===== config.mk =====
export PLATFORM = asap7
export DESIGN_NAME = centering_unit
export DESIGN_NICKNAME = d
export VERILOG_FILES = /design/src/rtl/whitening_pkg.sv /design/src/rtl/cen_channel.sv /design/src/rtl/centering_unit.sv
export SDC_FILE = /design/constraint.sdc
export NUM_CORES = 1
export LEC_CHECK = 0
export ABC_AREA = 1
export BUFFER_PORTS_ARGS = -buffer_cell BUFx3_ASAP7_75t_R
export CAP_MARGIN = 10
export CORE_ASPECT_RATIO = 1.1
export CORE_MARGIN = 2
export CORE_UTILIZATION = 50
export CORNER = BC
export CTS_CLUSTER_SIZE = 20
export DETAILED_ROUTE_END_ITERATION = 16
export GPL_ROUTABILITY_DRIVEN = 1
export PLACE_DENSITY = 0.7
export RECOVER_POWER = 50
export SLEW_MARGIN = 20
export SYNTH_ARGS = -nofsm -noshare
export SYNTH_HDL_FRONTEND = slang
export SYNTH_SLANG_ARGS = --single-unit

===== constraint.sdc =====
# times in ps, capacitances in fF
create_clock -name CLK_cen -period 680 [get_ports CLK_cen]
set_clock_uncertainty 15 [all_clocks]
set_input_delay 102 -clock CLK_cen [delete_from_list [all_inputs] [get_ports CLK_cen]]
set_output_delay 102 -clock CLK_cen [all_outputs]
set_load 3 [all_outputs]

===== src/rtl/whitening_pkg.sv =====
// Shared definitions for the whitening stage: frame geometry, centering FSM
// states and the saturating subtract used on the centred output path.
package whitening_pkg;

  localparam int DATA_W    = 32;
  localparam int LOG2_N    = 7;
  localparam int N_SAMPLES = 1 << LOG2_N;

  typedef enum logic [2:0] {
    IDLE,
    SUM,
    DIV,
    SUB,
    DONE
  } cen_state_t;

  // a - b evaluated one bit wider, then clamped to the DATA_W signed range
  function automatic logic [DATA_W-1:0] sat_sub(input logic [DATA_W-1:0] a,
                                                input logic [DATA_W-1:0] b);
    logic signed [DATA_W:0] diff;
    diff = $signed({a[DATA_W-1], a}) - $signed({b[DATA_W-1], b});
    if (diff[DATA_W] != diff[DATA_W-1])
      return diff[DATA_W] ? {1'b1, {(DATA_W-1){1'b0}}} : {1'b0, {(DATA_W-1){1'b1}}};
    return diff[DATA_W-1:0];
  endfunction

endpackage


===== src/rtl/cen_channel.sv =====
// One channel of the centering datapath: frame accumulator, floor mean and
// saturated mean removal, sequenced by strobes from the centering FSM.
module cen_channel
  import whitening_pkg::sat_sub;
#(
  parameter int DATA_W = 32,
  parameter int LOG2_N = 7
) (
  input  logic              clk_i,
  input  logic              rst_i,
  input  logic              clr_i,
  input  logic              acc_en_i,
  input  logic              div_en_i,
  input  logic              sub_en_i,
  input  logic [DATA_W-1:0] din_i,
  output logic [DATA_W-1:0] mean_o,
  output logic [DATA_W-1:0] dout_o
);

  localparam int ACC_W = DATA_W + LOG2_N;

  logic signed [ACC_W-1:0] acc_q, acc_d;
  logic [DATA_W-1:0]       mean_q;
  logic [DATA_W-1:0]       dout_q;

  // A clear and an add in the same cycle starts a new frame with this sample
  always_comb begin
    acc_d = clr_i ? '0 : acc_q;
    if (acc_en_i)
      acc_d = acc_d + ACC_W'($signed(din_i));
  end

  always_ff @(posedge clk_i or posedge rst_i) begin
    if (rst_i) begin
      acc_q  <= '0;
      mean_q <= '0;
      dout_q <= '0;
    end else begin
      acc_q <= acc_d;
      if (div_en_i)
        mean_q <= DATA_W'(acc_q >>> LOG2_N);
      if (sub_en_i)
        dout_q <= sat_sub(din_i, mean_q);
    end
  end

  assign mean_o = mean_q;
  assign dout_o = dout_q;

endmodule


===== src/rtl/centering_unit.sv =====
// Mean-removal engine: sums a two-channel frame, takes the floor mean by
// shift, then streams centred samples with busy/valid/done signalling.
module centering_unit #(
  parameter int DATA_W    = whitening_pkg::DATA_W,
  parameter int LOG2_N    = whitening_pkg::LOG2_N,
  parameter int N_SAMPLES = whitening_pkg::N_SAMPLES
) (
  input  logic              CLK_cen,
  input  logic              RST_cen,
  input  logic              GO_cen,
  input  logic              En_mem1,
  input  logic [DATA_W-1:0] Din_x1,
  input  logic [DATA_W-1:0] Din_x2,
  output logic              CEN_busy,
  output logic              Dout_valid,
  output logic [DATA_W-1:0] Dout_z1,
  output logic [DATA_W-1:0] Dout_z2,
  output logic [DATA_W-1:0] Mean_1,
  output logic [DATA_W-1:0] Mean_2,
  output logic              Cen_done
);

  import whitening_pkg::*;

  localparam logic [LOG2_N-1:0] CNT_LAST = LOG2_N'(N_SAMPLES - 1);

  cen_state_t        state_q, state_d;
  logic [LOG2_N-1:0] cnt_q, cnt_d;
  logic              valid_q, valid_d;
  logic              done_q, done_d;
  logic              busy_q, busy_d;
  logic              accept, clr, acc_en, div_en, sub_en;

  always_comb begin
    accept  = GO_cen & En_mem1;
    state_d = state_q;
    cnt_d   = cnt_q;
    valid_d = 1'b0;
    done_d  = 1'b0;
    clr     = 1'b0;
    acc_en  = 1'b0;
    div_en  = 1'b0;
    sub_en  = 1'b0;
    if (!GO_cen) begin
      // Abort: drop the frame but keep the last means
      state_d = IDLE;
      cnt_d   = '0;
      clr     = 1'b1;
    end else begin
      case (state_q)
        IDLE: begin
          clr   = 1'b1;
          cnt_d = '0;
          if (accept) begin
            acc_en  = 1'b1;
            cnt_d   = LOG2_N'(1);
            state_d = SUM;
          end
        end
        SUM: begin
          if (accept) begin
            acc_en = 1'b1;
            if (cnt_q == CNT_LAST) begin
              cnt_d   = '0;
              state_d = DIV;
            end else begin
              cnt_d = cnt_q + 1'b1;
            end
          end
        end
        DIV: begin
          div_en  = 1'b1;
          state_d = SUB;
        end
        SUB: begin
          if (accept) begin
            sub_en  = 1'b1;
            valid_d = 1'b1;
            if (cnt_q == CNT_LAST) begin
              cnt_d   = '0;
              state_d = DONE;
            end else begin
              cnt_d = cnt_q + 1'b1;
            end
          end
        end
        DONE: begin
          // valid_q is high only in the first DONE cycle (the last output)
          done_d = valid_q;
        end
        default: state_d = IDLE;
      endcase
    end
    busy_d = (state_d == SUM) || (state_d == DIV) || (state_d == SUB) ||
             ((state_d == DONE) && valid_d);
  end

  always_ff @(posedge CLK_cen or posedge RST_cen) begin
    if (RST_cen) begin
      state_q <= IDLE;
      cnt_q   <= '0;
      valid_q <= 1'b0;
      done_q  <= 1'b0;
      busy_q  <= 1'b0;
    end else begin
      state_q <= state_d;
      cnt_q   <= cnt_d;
      valid_q <= valid_d;
      done_q  <= done_d;
      busy_q  <= busy_d;
    end
  end

  cen_channel #(.DATA_W(DATA_W), .LOG2_N(LOG2_N)) u_ch1 (
    .clk_i    (CLK_cen),
    .rst_i    (RST_cen),
    .clr_i    (clr),
    .acc_en_i (acc_en),
    .div_en_i (div_en),
    .sub_en_i (sub_en),
    .din_i    (Din_x1),
    .mean_o   (Mean_1),
    .dout_o   (Dout_z1)
  );

  cen_channel #(.DATA_W(DATA_W), .LOG2_N(LOG2_N)) u_ch2 (
    .clk_i    (CLK_cen),
    .rst_i    (RST_cen),
    .clr_i    (clr),
    .acc_en_i (acc_en),
    .div_en_i (div_en),
    .sub_en_i (sub_en),
    .din_i    (Din_x2),
    .mean_o   (Mean_2),
    .dout_o   (Dout_z2)
  );

  assign CEN_busy   = busy_q;
  assign Dout_valid = valid_q;
  assign Cen_done   = done_q;

endmodule


After elaboration in Yosys (flattened, before gate mapping)
Index checks and enable logic that the tools add are counted.
{ "totals": {"regBits": 219, "input_bits": 68, "out_inout_bits": 131, "word_cells": 75} }
{ "classes": {"n_reduce_logical": 8, "eq_ne": 13, "n_bitwise": 1, "add_sub_neg": 5, "mux": 37} }
{ "ops": {"columns": ["cell", "count"], "rows": [
  ["32-bit two-way mux", 6],
  ["39-bit two-way mux", 4],
  ["39-bit by 32-bit adder with 39-bit output", 2],
  ["32-bit by 32-bit subtractor with 33-bit output", 2],
  ["7-bit two-way mux", 3],
  ["3-bit two-way mux", 6],
  ["1-bit two-way mux", 16],
  ["3-bit case mux with 5 select lines", 1],
  ["7-bit case mux with 2 select lines", 1],
  ["3-bit by 2-bit equality test with 1-bit output (second input constant)", 4],
  ["7-bit by 1-bit adder with 7-bit output (second input constant)", 1],
  ["7-bit equality test (second input constant)", 1],
  ["3-bit by 1-bit equality test with 1-bit output (second input constant)", 2],
  ["3-bit equality test (second input constant)", 2],
  ["3-bit by 2-bit inequality test with 1-bit output (second input constant)", 2],
  ["2-bit OR reduction", 2],
  ["3-bit zero test", 1],
  ["1-bit logical OR", 3],
  ["1-bit inequality test", 2],
  ["2-bit AND reduction", 1],
  ["1-bit AND", 1],
  ["1-bit logical AND", 1]
]} }

Longest topological paths before layout
Gate-level depths: netlist of the first run.
{ "logic_depth": {"depth_word": 9, "ltp_mapped": 20, "mapped_depth_nobuf": 18} }

Modules after synthesis
From an unflattened synthesis of the first run, not the netlist that was laid out.
{ "hier_totals": {"cells_unflattened": 2722, "hier_area_um2": 327.365} }
{ "by_module_without_submodules": {"columns": ["module", "cells_each", "n_inst", "seq_area_each_um2", "area_per_inst_um2"], "rows": [
  ["cen_channel (u_ch2)", 1316, 1, 39.045, 158.062],
  ["cen_channel (u_ch1)", 1316, 1, 39.045, 156.560],
  ["centering_unit", 90, 1, 4.928, 12.743]
]} }

Worst setup path before layout of the first run
Ideal clock, no wire load.
{ "synth_timing": {"kind": "input to register", "from": "input Din_x2[5]", "to": "register u_ch2.dout_q[13], in the netlist u_ch2.dout_o[13]", "t_arrival_ps": 455.8, "n_path_buf": 2, "path_slack_ps": 193.6, "t_required_ps": 649.5, "setup_time_ps": 15.5, "cell_stages": 19, "cell_sequence": "BUFx2 XNOR2x2 NOR2x1 INVx1 OR2x2 NOR2x1 NAND2x1 AOI21x1 OAI21x1 AOI21x1 NOR2x1 OA211x2 FAx1 NOR2x1 INVx1 BUFx2 OAI21x1 AO21x1 AOI22x1"} }
{ "synth_via": {"elab_chain_cells": 5, "word_cells_on_any_way": 7, "classes_between": "add/sub (1); eq/ne (1); mux (5)"} }
{ "synth_lines": {"columns": ["element", "line_no", "rtl"], "rows": [
  ["start: declaration", "centering_unit.sv:13", "input logic [DATA_W-1:0] Din_x2,"],
  ["32-bit by 32-bit subtractor with 33-bit output (*)", "whitening_pkg.sv:21", "diff = $signed({a[DATA_W-1], a}) - $signed({b[DATA_W-1], b});"],
  ["1-bit inequality test", "whitening_pkg.sv:22", "if (diff[DATA_W] != diff[DATA_W-1])"],
  ["1-bit two-way mux", "whitening_pkg.sv:22", null],
  ["1-bit two-way mux", "cen_channel.sv:42", "if (sub_en_i)"],
  ["32-bit two-way mux (*)", "whitening_pkg.sv:24", "return diff[DATA_W-1:0];"],
  ["end signal: assignment", "cen_channel.sv:43", "dout_q <= sat_sub(din_i, mean_q);"],
  ["end: declaration", "cen_channel.sv:24", "logic [DATA_W-1:0] dout_q;"]
]} }
Mark *: on every way between the ends. The rest lies on a longest branch, timed or not. The select of a mux whose other input is x is not followed.
A chain may end at the register's enable or synchronous reset.

Worst setup path after layout of the first run
{ "layout_timing": {"from": "register u_ch2.mean_q[6], in the netlist u_ch2.mean_o[6]", "to": "register u_ch2.dout_q[13], in the netlist u_ch2.dout_o[13]"} }
{ "layout_via": {"elab_chain_cells": 5, "word_cells_on_any_way": 7, "classes_between": "add/sub (1); eq/ne (1); mux (5)"} }
{ "layout_lines": {"columns": ["element", "line_no", "rtl"], "rows": [
  ["start: declaration", "cen_channel.sv:23", "logic [DATA_W-1:0] mean_q;"],
  ["start signal: assignment", "cen_channel.sv:41", "mean_q <= DATA_W'(acc_q >>> LOG2_N);"],
  ["32-bit by 32-bit subtractor with 33-bit output (*)", "whitening_pkg.sv:21", null],
  ["1-bit inequality test", "whitening_pkg.sv:22", null],
  ["1-bit two-way mux", "whitening_pkg.sv:22", null],
  ["1-bit two-way mux", "cen_channel.sv:42", null],
  ["32-bit two-way mux (*)", "whitening_pkg.sv:24", null]
]} }
Marks and branches as above.

==> results of run 1 <==
sequential cells by signal, indices dropped and copies added (netlist names):
register and count:
cnt_q 7, u_ch1.mean_o 32, u_ch2.dout_o 32, Dout_valid 1, CEN_busy 1, state_q 3, u_ch1.dout_o 32, u_ch1.acc_q 39
Cen_done 1, u_ch2.mean_o 32, u_ch2.acc_q 39
cells by family (layout without fill, tap and decap cells):
family	Yosys count	after routing	share of synthesized area, %
AO/OA/AOI/OAI	796	796	26.81
XOR/XNOR	185	185	9.218
adder cells (fa/ha/maj)	30	30	1.328
buffers and inverters	559	721	8.786
flip-flops	219	219	25.63
other	1	219	0.01350
AND/OR/NAND/NOR	965	965	28.22
worst max path at each step:
| stage | startpoint | depth (start not counted) | slack (ps) | end |
|---|---|---|---|---|
| after floorplan | RST_cen | 1 | 148 | CEN_busy$_DFF_PP0_ |
| after global placement | Din_x2[6] | 19 | 104 | u_ch2.dout_o[10]$_DFFE_PP0P_ |
| after detailed placement | Din_x2[6] | 19 | 97 | u_ch2.dout_o[22]$_DFFE_PP0P_ |
| after CTS | u_ch2.mean_o[6]$_DFFE_PP0P_ | 18 | 160 | u_ch2.dout_o[22]$_DFFE_PP0P_ |
| after global routing | u_ch2.mean_o[6]$_DFFE_PP0P_ | 18 | 134 | u_ch2.dout_o[13]$_DFFE_PP0P_ |
| final | u_ch2.mean_o[6]$_DFFE_PP0P_ | 18 | 152 | u_ch2.dout_o[13]$_DFFE_PP0P_ |
final cells by class:
cell class	count	area (um^2)	area share, %
clock inverters	4	0.6269	0.1759
multi-input cells	1976	212.4	59.59
well taps	196	5.715	1.603
flip-flops and latches	219	83.02	23.29
repair buffers	215	18.95	5.317
clock buffers	18	4.695	1.317
inverters	484	21.45	6.017
tie cells	219	9.579	2.687
worst register-to-register path, delay by kind of cell, from the launching register on:
kind / cells / stage delay, ps
AND/OR/NAND/NOR: 6 / 125
AO/OA/AOI/OAI: 7 / 124
buffers and inverters: 3 / 123
flip-flops: 1 / 50
adder cells (fa/ha/maj): 1 / 47
XOR/XNOR: 1 / 28
stage by stage:
stage                     instance area (um^2)  power (mW)  setup slack, ps  utilization (%)
after global placement                   351.3      0.7189            104.4            54.88
final                                    356.5       1.097            151.8            55.69
after global routing                     356.5       1.130            134.1            55.69
after detailed placement                 351.5      0.7220            96.65            54.90
after floorplan                          333.5      0.6729            147.7                -
after CTS                                356.8       1.101            160.3            55.74
layer usage:
metal  wire length (um)  track usage, %
M3                 3930           22.52
M6                    0               0
M4                  818           1.775
M5                  269           2.180
M2                 2989           25.76
M7                    0               0
cells in the final DEF, fill, tap and decap left out, types with 3 or more instances in the layout:
cell type / count
INVx1: 465
NOR2x1: 367
NAND2x1: 269
AO21x1: 240
AOI21x1: 222
DFFASRHQNx1: 219
TIEHIx1: 219
OAI21x1: 209
AND2x2: 199
BUFx3: 183
XOR2x2: 126
OA21x2: 62
XNOR2x2: 46
AOI22x1: 35
NOR2x2: 34
BUFx2: 28
MAJx2: 25
AND3x1: 22
INVx2: 19
NAND3x1: 15
NOR3x1: 15
OR2x2: 14
NAND2x2: 13
BUFx16f: 13
XOR2x1: 10
OA22x2: 7
NOR3x2: 7
AOI221x1: 5
FAx1: 5
BUFx6f: 5
AO22x1: 4
BUFx8: 4
AO221x1: 3
OR3x1: 3
XNOR2x1: 3
AO32x1: 3
where the power goes:
group | total, mW | internal [mW] | switching, mW | leakage (nW)
registers | 0.341 | 0.325 | 0.0158 | 23.5
logic | 0.375 | 0.145 | 0.230 | 191
clock network | 0.380 | 0.196 | 0.184 | 4.95
total | 1.10 | 0.667 | 0.430 | 219
==> metrics.txt, run 1 <==
Tmin final 528.2 ps; fraction of registers with async set/reset 100.0%; Yosys top cell area share 25.63%; Die Y 30.70 um; via density per instance 7.256; Die ar. 867.7 um^2; die width 28.27 um; worst r2r dst u_ch2.dout_o[13]$_DFFE_PP0P_; WL per Instance 2.404 um; tightest hold margin 24.83 ps; grt ovf 0; initial DRC count 430; drt total wl 8007 um; Placer Congestion 0.6353; Num CTS Buffers 15; clk root buf BUFx8; family with the most delay on the worst path simple AND/OR/NAND/NOR gates; first-pass GRT wire length 12,000 um; max-slew violation count 49; power per cell area 3076 nW/um^2; hold buffers post-CTS 0; largest net degree at the start of global routing 112; largest fanout on the critical path 17; I/O Buffers 198; status finished, violations left; Initial Util 50.60%; RSZ-0062 raised after global routing false; r2r worst-path depth 18; commonest cells in the netlist INVx1, NOR2x1, NAND2x1; syn_area_per_cell 0.1176 um^2; crit path max-delay cell type INVx1; final std cells w/o fill 3,331; Hold Crit Class flip-flop to flip-flop; Highest Clock Rate 1893 MHz; final-report hold violation count 0; TritonCTS clock tree done; share of cells above drive strength 1 25.45%; Slew headroom -11.51%; CTS max path bufs 3; Leakage 219.0 nW; setup_tns 0 ps; Ports 199; MaxCap Viol Count 1; Final HPWL DP 6818 um; arrival time at the worst endpoint 564 ps; nets@finish 3,203; reg2reg start u_ch2.mean_o[6]$_DFFE_PP0P_; flops & latches, synth 219; CP endpoint kind flip-flop; Setup Buffers After CTS 0; most common cell in the netlist INVx1; Synth Flop Type DFFASRHQNx1; top post-synthesis cells by area DFFASRHQNx1, NOR2x1, AOI21x1; vias in the first global route 21,588; mapped cell area 323.9 um^2; worst vdd ir 1.794 mV; r2r setup slk 152 ps; Max stage delay on crit path 98 ps; hold depth 1; Final period util 77.68%; Final ANT Viol Nets 0; Antenna Cells 0; H-tree levels 1; drt drc 0; Core ar. 640.1 um^2; CP required 716 ps; crit-path cells XOR2x2 > INVx1 > NOR2x1 > INVx1 > OR2x2 > NOR2x1 > NAND2x1 > AOI21x1 > OAI21x1 > AOI21x1 > NOR2x1 > OA211x2 > FAx1 > NOR2x1 > INVx1 > OAI21x1 > AO21x1 > AOI22x1; GRT Util Overall 10.77%; # setup viols final 0; worst slew pin tran 356.8 ps; area grow syn2layout 10.04%; dominant cell type by area after synthesis DFFASRHQNx1; critical path's most frequent cell NOR2x1; Worst-path clk slew 13 ps; First-pass DRT Iterations 4; CP startpoint kind flip-flop; sequential area share after synthesis 25.63%; Syn Inst Count 2,755; failing checks capacitance limit, slew limit; detailed-route via count 24,170; YS warnings 1; worst setup path class flip-flop to flip-flop; site row count 98; hold endpoint u_ch2.dout_o[16]$_DFFE_PP0P_; Fill cells 3,548; hold_sp u_ch2.dout_o[16]$_DFFE_PP0P_; PostCTS Resize Cnt 0; clock sink count 219; Clock Latency Late Sink 68 ps; Inst Count DP 3,308; post-synth cell types 42; CP Buf/Inv Count 3
(Power assumes the default switching activity.)
==> run 2: changes to the inputs <==
- clock period: 680 -> 490 ps (I/O delays scaled with it)
==> run 2 against run 1 <==
  * The run now ends clean
  * Critical endpoint is now u_ch2.acc_q[27]$_DFF_PP0_
  * Fmax rose by 20%
  * Sequential share of layout area fell by 0.060 points
  * Final area rose by 0.26%
==> metrics.txt, run 2 (synthesized netlist as in run 1, its figures left out) <==
status completed; Placer Congestion 0.6294; CP required 523 ps; Clk pwr share 34.7%; hold depth 2; initial DRC count 525; M3 WL post-DR 3802 um; WL per Instance 2.372 um; reg2reg start state_q[0]$_DFF_PP0_; setup_tns 0 ps; clock sink count 219; grt ovf 0; Ports 199; Leakage 219.8 nW; arrival time at the worst endpoint 474 ps; drt drc 0; Final ANT Viol Nets 0; site row count 98; Highest Clock Rate 2269 MHz; detailed-route via count 24,106; Setup Buffers After CTS 0; Register Area 83.02 um^2; Initial Util 50.60%; Clock Latency Late Sink 64 ps; RSZ-0062 raised after global routing false; largest fanout on the critical path 29; power per cell area 4259 nW/um^2; Pint 0.9283 mW; MaxCap Viol Count 0; CP endpoint kind flip-flop; worst slew pin tran 253.0 ps; part of the power in combinational logic 34.2%; H-tree levels 1; Num CTS Buffers 15; drt total wl 7933 um; CP startpoint kind flip-flop; Hold Crit Class input pin to flip-flop; worst setup path class flip-flop to flip-flop; I/O Buffers 198; worst vdd ir 3.031 mV; max-slew violation count 0; area of the multi-input gates 212.4 um^2; most common library cell in the layout ignoring fill and taps INVx1; clk root buf BUFx8; CTS max path bufs 3; Slew headroom 20.93%; tightest hold margin 11.69 ps; Die Y 30.70 um; Final period util 89.94%; Antenna Cells 0; hold endpoint Cen_done$_DFF_PP0_; # setup viols final 0; nets@finish 3,217; Die ar. 867.7 um^2; M4 wire len 864 um; largest net degree at the start of global routing 109; die width 28.27 um; TritonCTS clock tree done; WL M2 3018 um; r2r setup slk 49 ps; First-pass DRT Iterations 4; Fill cells 3,518; top flop regs u_ch1.acc_q (39), u_ch2.acc_q (39); hold_sp GO_cen; first-pass GRT wire length 12,020 um; final-report hold violation count 0; Switching Fraction 39.00%; area grow syn2layout 10.33%; via density per instance 7.209; vias in the first global route 21,776; Final HPWL DP 6766 um; most frequent cells in the layout INVx1, NOR2x1, NAND2x1, AO21x1, AOI21x1; share of cells above drive strength 1 25.76%; sequential share of power 31.1%; r2r worst-path depth 16; Worst-path clk slew 14 ps; Tmin final 440.7 ps; Switching Power 0.5936 mW; Core ar. 640.1 um^2; GRT Util Overall 10.73%; worst r2r dst u_ch2.acc_q[27]$_DFF_PP0_
==> run 2: repair_timing <==
item                      in CTS  in global routing
gates resized for setup        0                  0
hold buffers                   0                  1
hold endpoints to repair       0                  1
==> run 2: worst max path at each step <==
stage	start	endpoint	slack [ps]	cells past startpoint
global placement	Din_x1[3]	u_ch1.dout_o[30]$_DFFE_PP0P_	41	20
finish	state_q[0]$_DFF_PP0_	u_ch2.acc_q[27]$_DFF_PP0_	49	16
floorplan	Din_x2[5]	u_ch2.dout_o[13]$_DFFE_PP0P_	32	19
CTS	u_ch1.mean_o[12]$_DFFE_PP0P_	u_ch1.dout_o[1]$_DFFE_PP0P_	69	19
detailed placement	Din_x1[3]	u_ch1.dout_o[1]$_DFFE_PP0P_	34	20
global route	state_q[0]$_DFF_PP0_	u_ch2.acc_q[27]$_DFF_PP0_	31	16
==> run 2: metal layers <==
layer	up-vias	global-route usage (%)	share of wire [%]
M7	-	0	0
M4	177	2.232	11
M5	4	2.029	3.1
M2	13325	26.20	38
M3	1407	21.76	48
M1	9191	-	-
M6	2	0	0
==> run 2: power by group through the flow <==
stage / clock network, mW / logic, mW / registers [mW]
6_report: 0.528 / 0.521 / 0.473
5_1_grt: 0.551 / 0.543 / 0.474
4_1_cts: 0.533 / 0.520 / 0.474
3_5_place_dp: 0 / 0.518 / 0.483
3_3_place_gp: 0 / 0.515 / 0.483
2_1_floorplan: 0 / 0.450 / 0.482
==> run 2: through the flow <==
stage | instance area, um^2 | total power, mW | util, % | setup slack (ps) | std cells
after CTS | 357.6 | 1.526 | 55.87 | 69.25 | 3340
after detailed placement | 352.5 | 1.002 | 55.07 | 34.24 | 3319
final | 357.4 | 1.522 | 55.83 | 49.30 | 3344
after global routing | 357.4 | 1.568 | 55.83 | 31.43 | 3344
after floorplan | 333.5 | 0.9313 | - | 32.13 | 2973
after global placement | 352.5 | 0.9978 | 55.07 | 41.21 | 3319
==> run 2: worst max-delay path: stages, from the launching register on <==
cell	delay, ps
DFFASRHQNx1	57
INVx1	20
OAI21x1	22
BUFx2	60
NOR2x1	36
INVx2	14
NAND2x1	12
NAND2x1	20
NOR2x1	26
NAND2x2	20
NOR2x1	18
AND3x4	27
INVx2	8
AOI21x1	8
OAI21x1	11
NAND2x1	11
AOI21x1	10
==> run 2: cell type report <==
cell class                      count  share of cell area, %
Multi-Input combinational cell   1976                  59.44
Sequential cell                   219                  23.23
Inverter                          484                  6.001
Timing Repair Buffer              229                  5.630
Tie cell                          219                  2.680
Tap cell                          196                  1.599
Clock buffer                       18                  1.342
Clock inverter                      3                0.07752
==> run 3: changes to the inputs <==
- GPL_ROUTABILITY_DRIVEN: 1 -> not set
- clock period: 490 -> 530 ps (I/O delays scaled with it)
==> run 3 against run 2 <==
  * The flow now finishes with violations (slew limit)
  * Routed wire length is 0.77% higher
  * Combinational power is 7.9% lower
  * Sequential power is 7.4% lower
  * Global-route usage is 0.060 points higher
  * Setup slack better by 44 ps
  * Power is 7.5% lower
  * Via count is 0.48% higher
  * Critical path depth is 3 higher
  * Fmax is 0.83% higher
  * Largest power group unchanged
==> metrics.txt, run 3 (synthesized netlist as in run 1, its figures left out) <==
status finished, violations left; failing checks slew limit; Ports 199; largest fanout on the critical path 9; Highest Clock Rate 2288 MHz; Antenna Cells 0; tightest hold margin 15.18 ps; CP endpoint kind flip-flop; Slew headroom -1.959%; first-pass GRT wire length 12,030 um; area grow syn2layout 10.12%; hold_sp GO_cen; Pint 0.8547 mW; GRT Util Overall 10.79%; H-tree levels 1; grt ovf 0; PostCTS Resize Cnt 0; Hold Crit Class input pin to flip-flop; most frequent cells in the layout INVx1, NOR2x1, NAND2x1, AO21x1, AOI21x1; worst setup path class flip-flop to flip-flop; Die Y 30.70 um; crit path max-delay cell type FAx1; drt total wl 7994 um; final std cells w/o fill 3,338; vias in the first global route 21,638; initial DRC count 351; arrival time at the worst endpoint 472 ps; Fill cells 3,555; CP Buf/Inv Count 3; part of the power in combinational logic 34.1%; Inst Count DP 3,317; final worst slack 92.93 ps; Final ANT Viol Nets 0; Placer Congestion 0.6420; Num CTS Buffers 15; Switching Fraction 39.27%; Clk pwr share 34.8%; via density per instance 7.256; Initial Util 50.60%; TritonCTS clock tree done; CP startpoint kind flip-flop; Max stage delay on crit path 48 ps; MaxCap Viol Count 0; pre-CTS setup slack 55.50 ps; Leakage 218.6 nW; largest net degree at the start of global routing 109; final-report hold violation count 0; Tmin final 437.1 ps; max-slew violation count 20; cell area after layout 356.7 um^2; Critical Path Start u_ch1.mean_o[0]$_DFFE_PP0P_; Clock Latency Late Sink 68 ps; CP required 565 ps; share of cells above drive strength 1 25.65%; most common library cell in the layout ignoring fill and taps INVx1; RSZ-0062 raised after global routing false; First-pass DRT Iterations 4; site row count 98; Worst-path clk slew 16 ps; setup_tns 0 ps; worst vdd ir 2.590 mV; detailed-route via count 24,221; WL per Instance 2.395 um; Setup Buffers After CTS 0; worst slew pin tran 326.3 ps; # setup viols final 0; Final HPWL DP 6803 um; nets@finish 3,212; die width 28.27 um; sequential share of power 31.1%; I/O Buffers 198; top flop regs u_ch1.acc_q (39), u_ch2.acc_q (39); clk root buf BUFx8; crit-path cells INVx1 > NAND2x1 > AO21x1 > AO21x1 > AOI21x1 > NOR2x1 > OAI21x1 > NAND2x1 > AOI21x1 > OAI21x1 > AOI211x1 > NOR2x1 > FAx1 > AND2x2 > INVx1 > BUFx3 > OAI21x1 > AO21x1 > AOI22x1; CTS max path bufs 3; r2r setup slk 93 ps; Switching Power 0.5529 mW; Die ar. 867.7 um^2; Core ar. 640.1 um^2; clock sink count 219; placed cell area 352.1 um^2; power per cell area 3947 nW/um^2; hold buffers post-CTS 0; drt drc 0; family with the most delay on the worst path compound AO/OA/AOI/OAI gates; reg2reg start u_ch1.mean_o[0]$_DFFE_PP0P_; Final period util 82.47%
[run 3: cell count changes in the layout (fill, tap and decap cells not counted), moves of 2 or more]
cell | before | now
BUFx8 | 5 | 3
BUFx3 | 166 | 157
BUFx6f | 7 | 5
BUFx2 | 55 | 62
[run 3: worst reg2reg max path: cells and delay by family, from the launching register on]
| family | cells | stage delay, ps |
|---|---|---|
| fa+ha+maj | 1 | 48 |
| buf+inv | 3 | 80 |
| simple gates | 5 | 72 |
| flops | 1 | 46 |
| compound gates | 10 | 159 |
[run 3: cell type report]
cell class	instances	area, um^2	share of cell area (%)
Sequential cell	219	83.02	23.27
Timing Repair Buffer	224	19.23	5.391
Inverter	484	21.45	6.013
Tap cell	196	5.715	1.602
Clock buffer	17	4.680	1.312
Tie cell	219	9.579	2.685
Multi-Input combinational cell	1976	212.5	59.57
Clock inverter	3	0.5540	0.1553
[run 3: stage by stage]
stage	power (mW)	util, %
final	1.408	55.72
after detailed placement	0.9244	55.01
after global routing	1.450	55.72
after global placement	0.9212	55.01
after CTS	1.410	55.83
after floorplan	0.8633	-
[run 3: path summary, 6_finish.rpt]
path | end | cells after the start
worst max-delay path | u_ch1.dout_o[16]$_DFFE_PP0P_ | 19
worst min-delay path | state_q[2]$_DFF_PP0_ | 2
worst max register to register | u_ch1.dout_o[16]$_DFFE_PP0P_ | 19
worst min register to register | u_ch1.dout_o[4]$_DFFE_PP0P_ | 1
max in group asynchronous | u_ch2.acc_q[26]$_DFF_PP0_ | 3
min in group asynchronous | u_ch1.dout_o[22]$_DFFE_PP0P_ | 2
[run 3: power by group through the flow]
| stage | sequential [mW] | clock [mW] | combinational, mW |
|---|---|---|---|
| floorplan | 0.448 | 0 | 0.416 |
| detailed placement | 0.447 | 0 | 0.478 |
| finish | 0.438 | 0.490 | 0.480 |
| CTS | 0.438 | 0.493 | 0.479 |
| global placement | 0.447 | 0 | 0.475 |
| global route | 0.438 | 0.512 | 0.500 |
[run 3: per-layer routing]
metal  GRT usage (%)  wire length, um  vias to the layer above
M3             22.00             3854                     1393
M4             1.961              836                      184
M6                 0                0                        2
M2             26.46             3056                    13458
M7                 0                0                        -
M5             2.042              247                        2
M1                 -                -                     9182
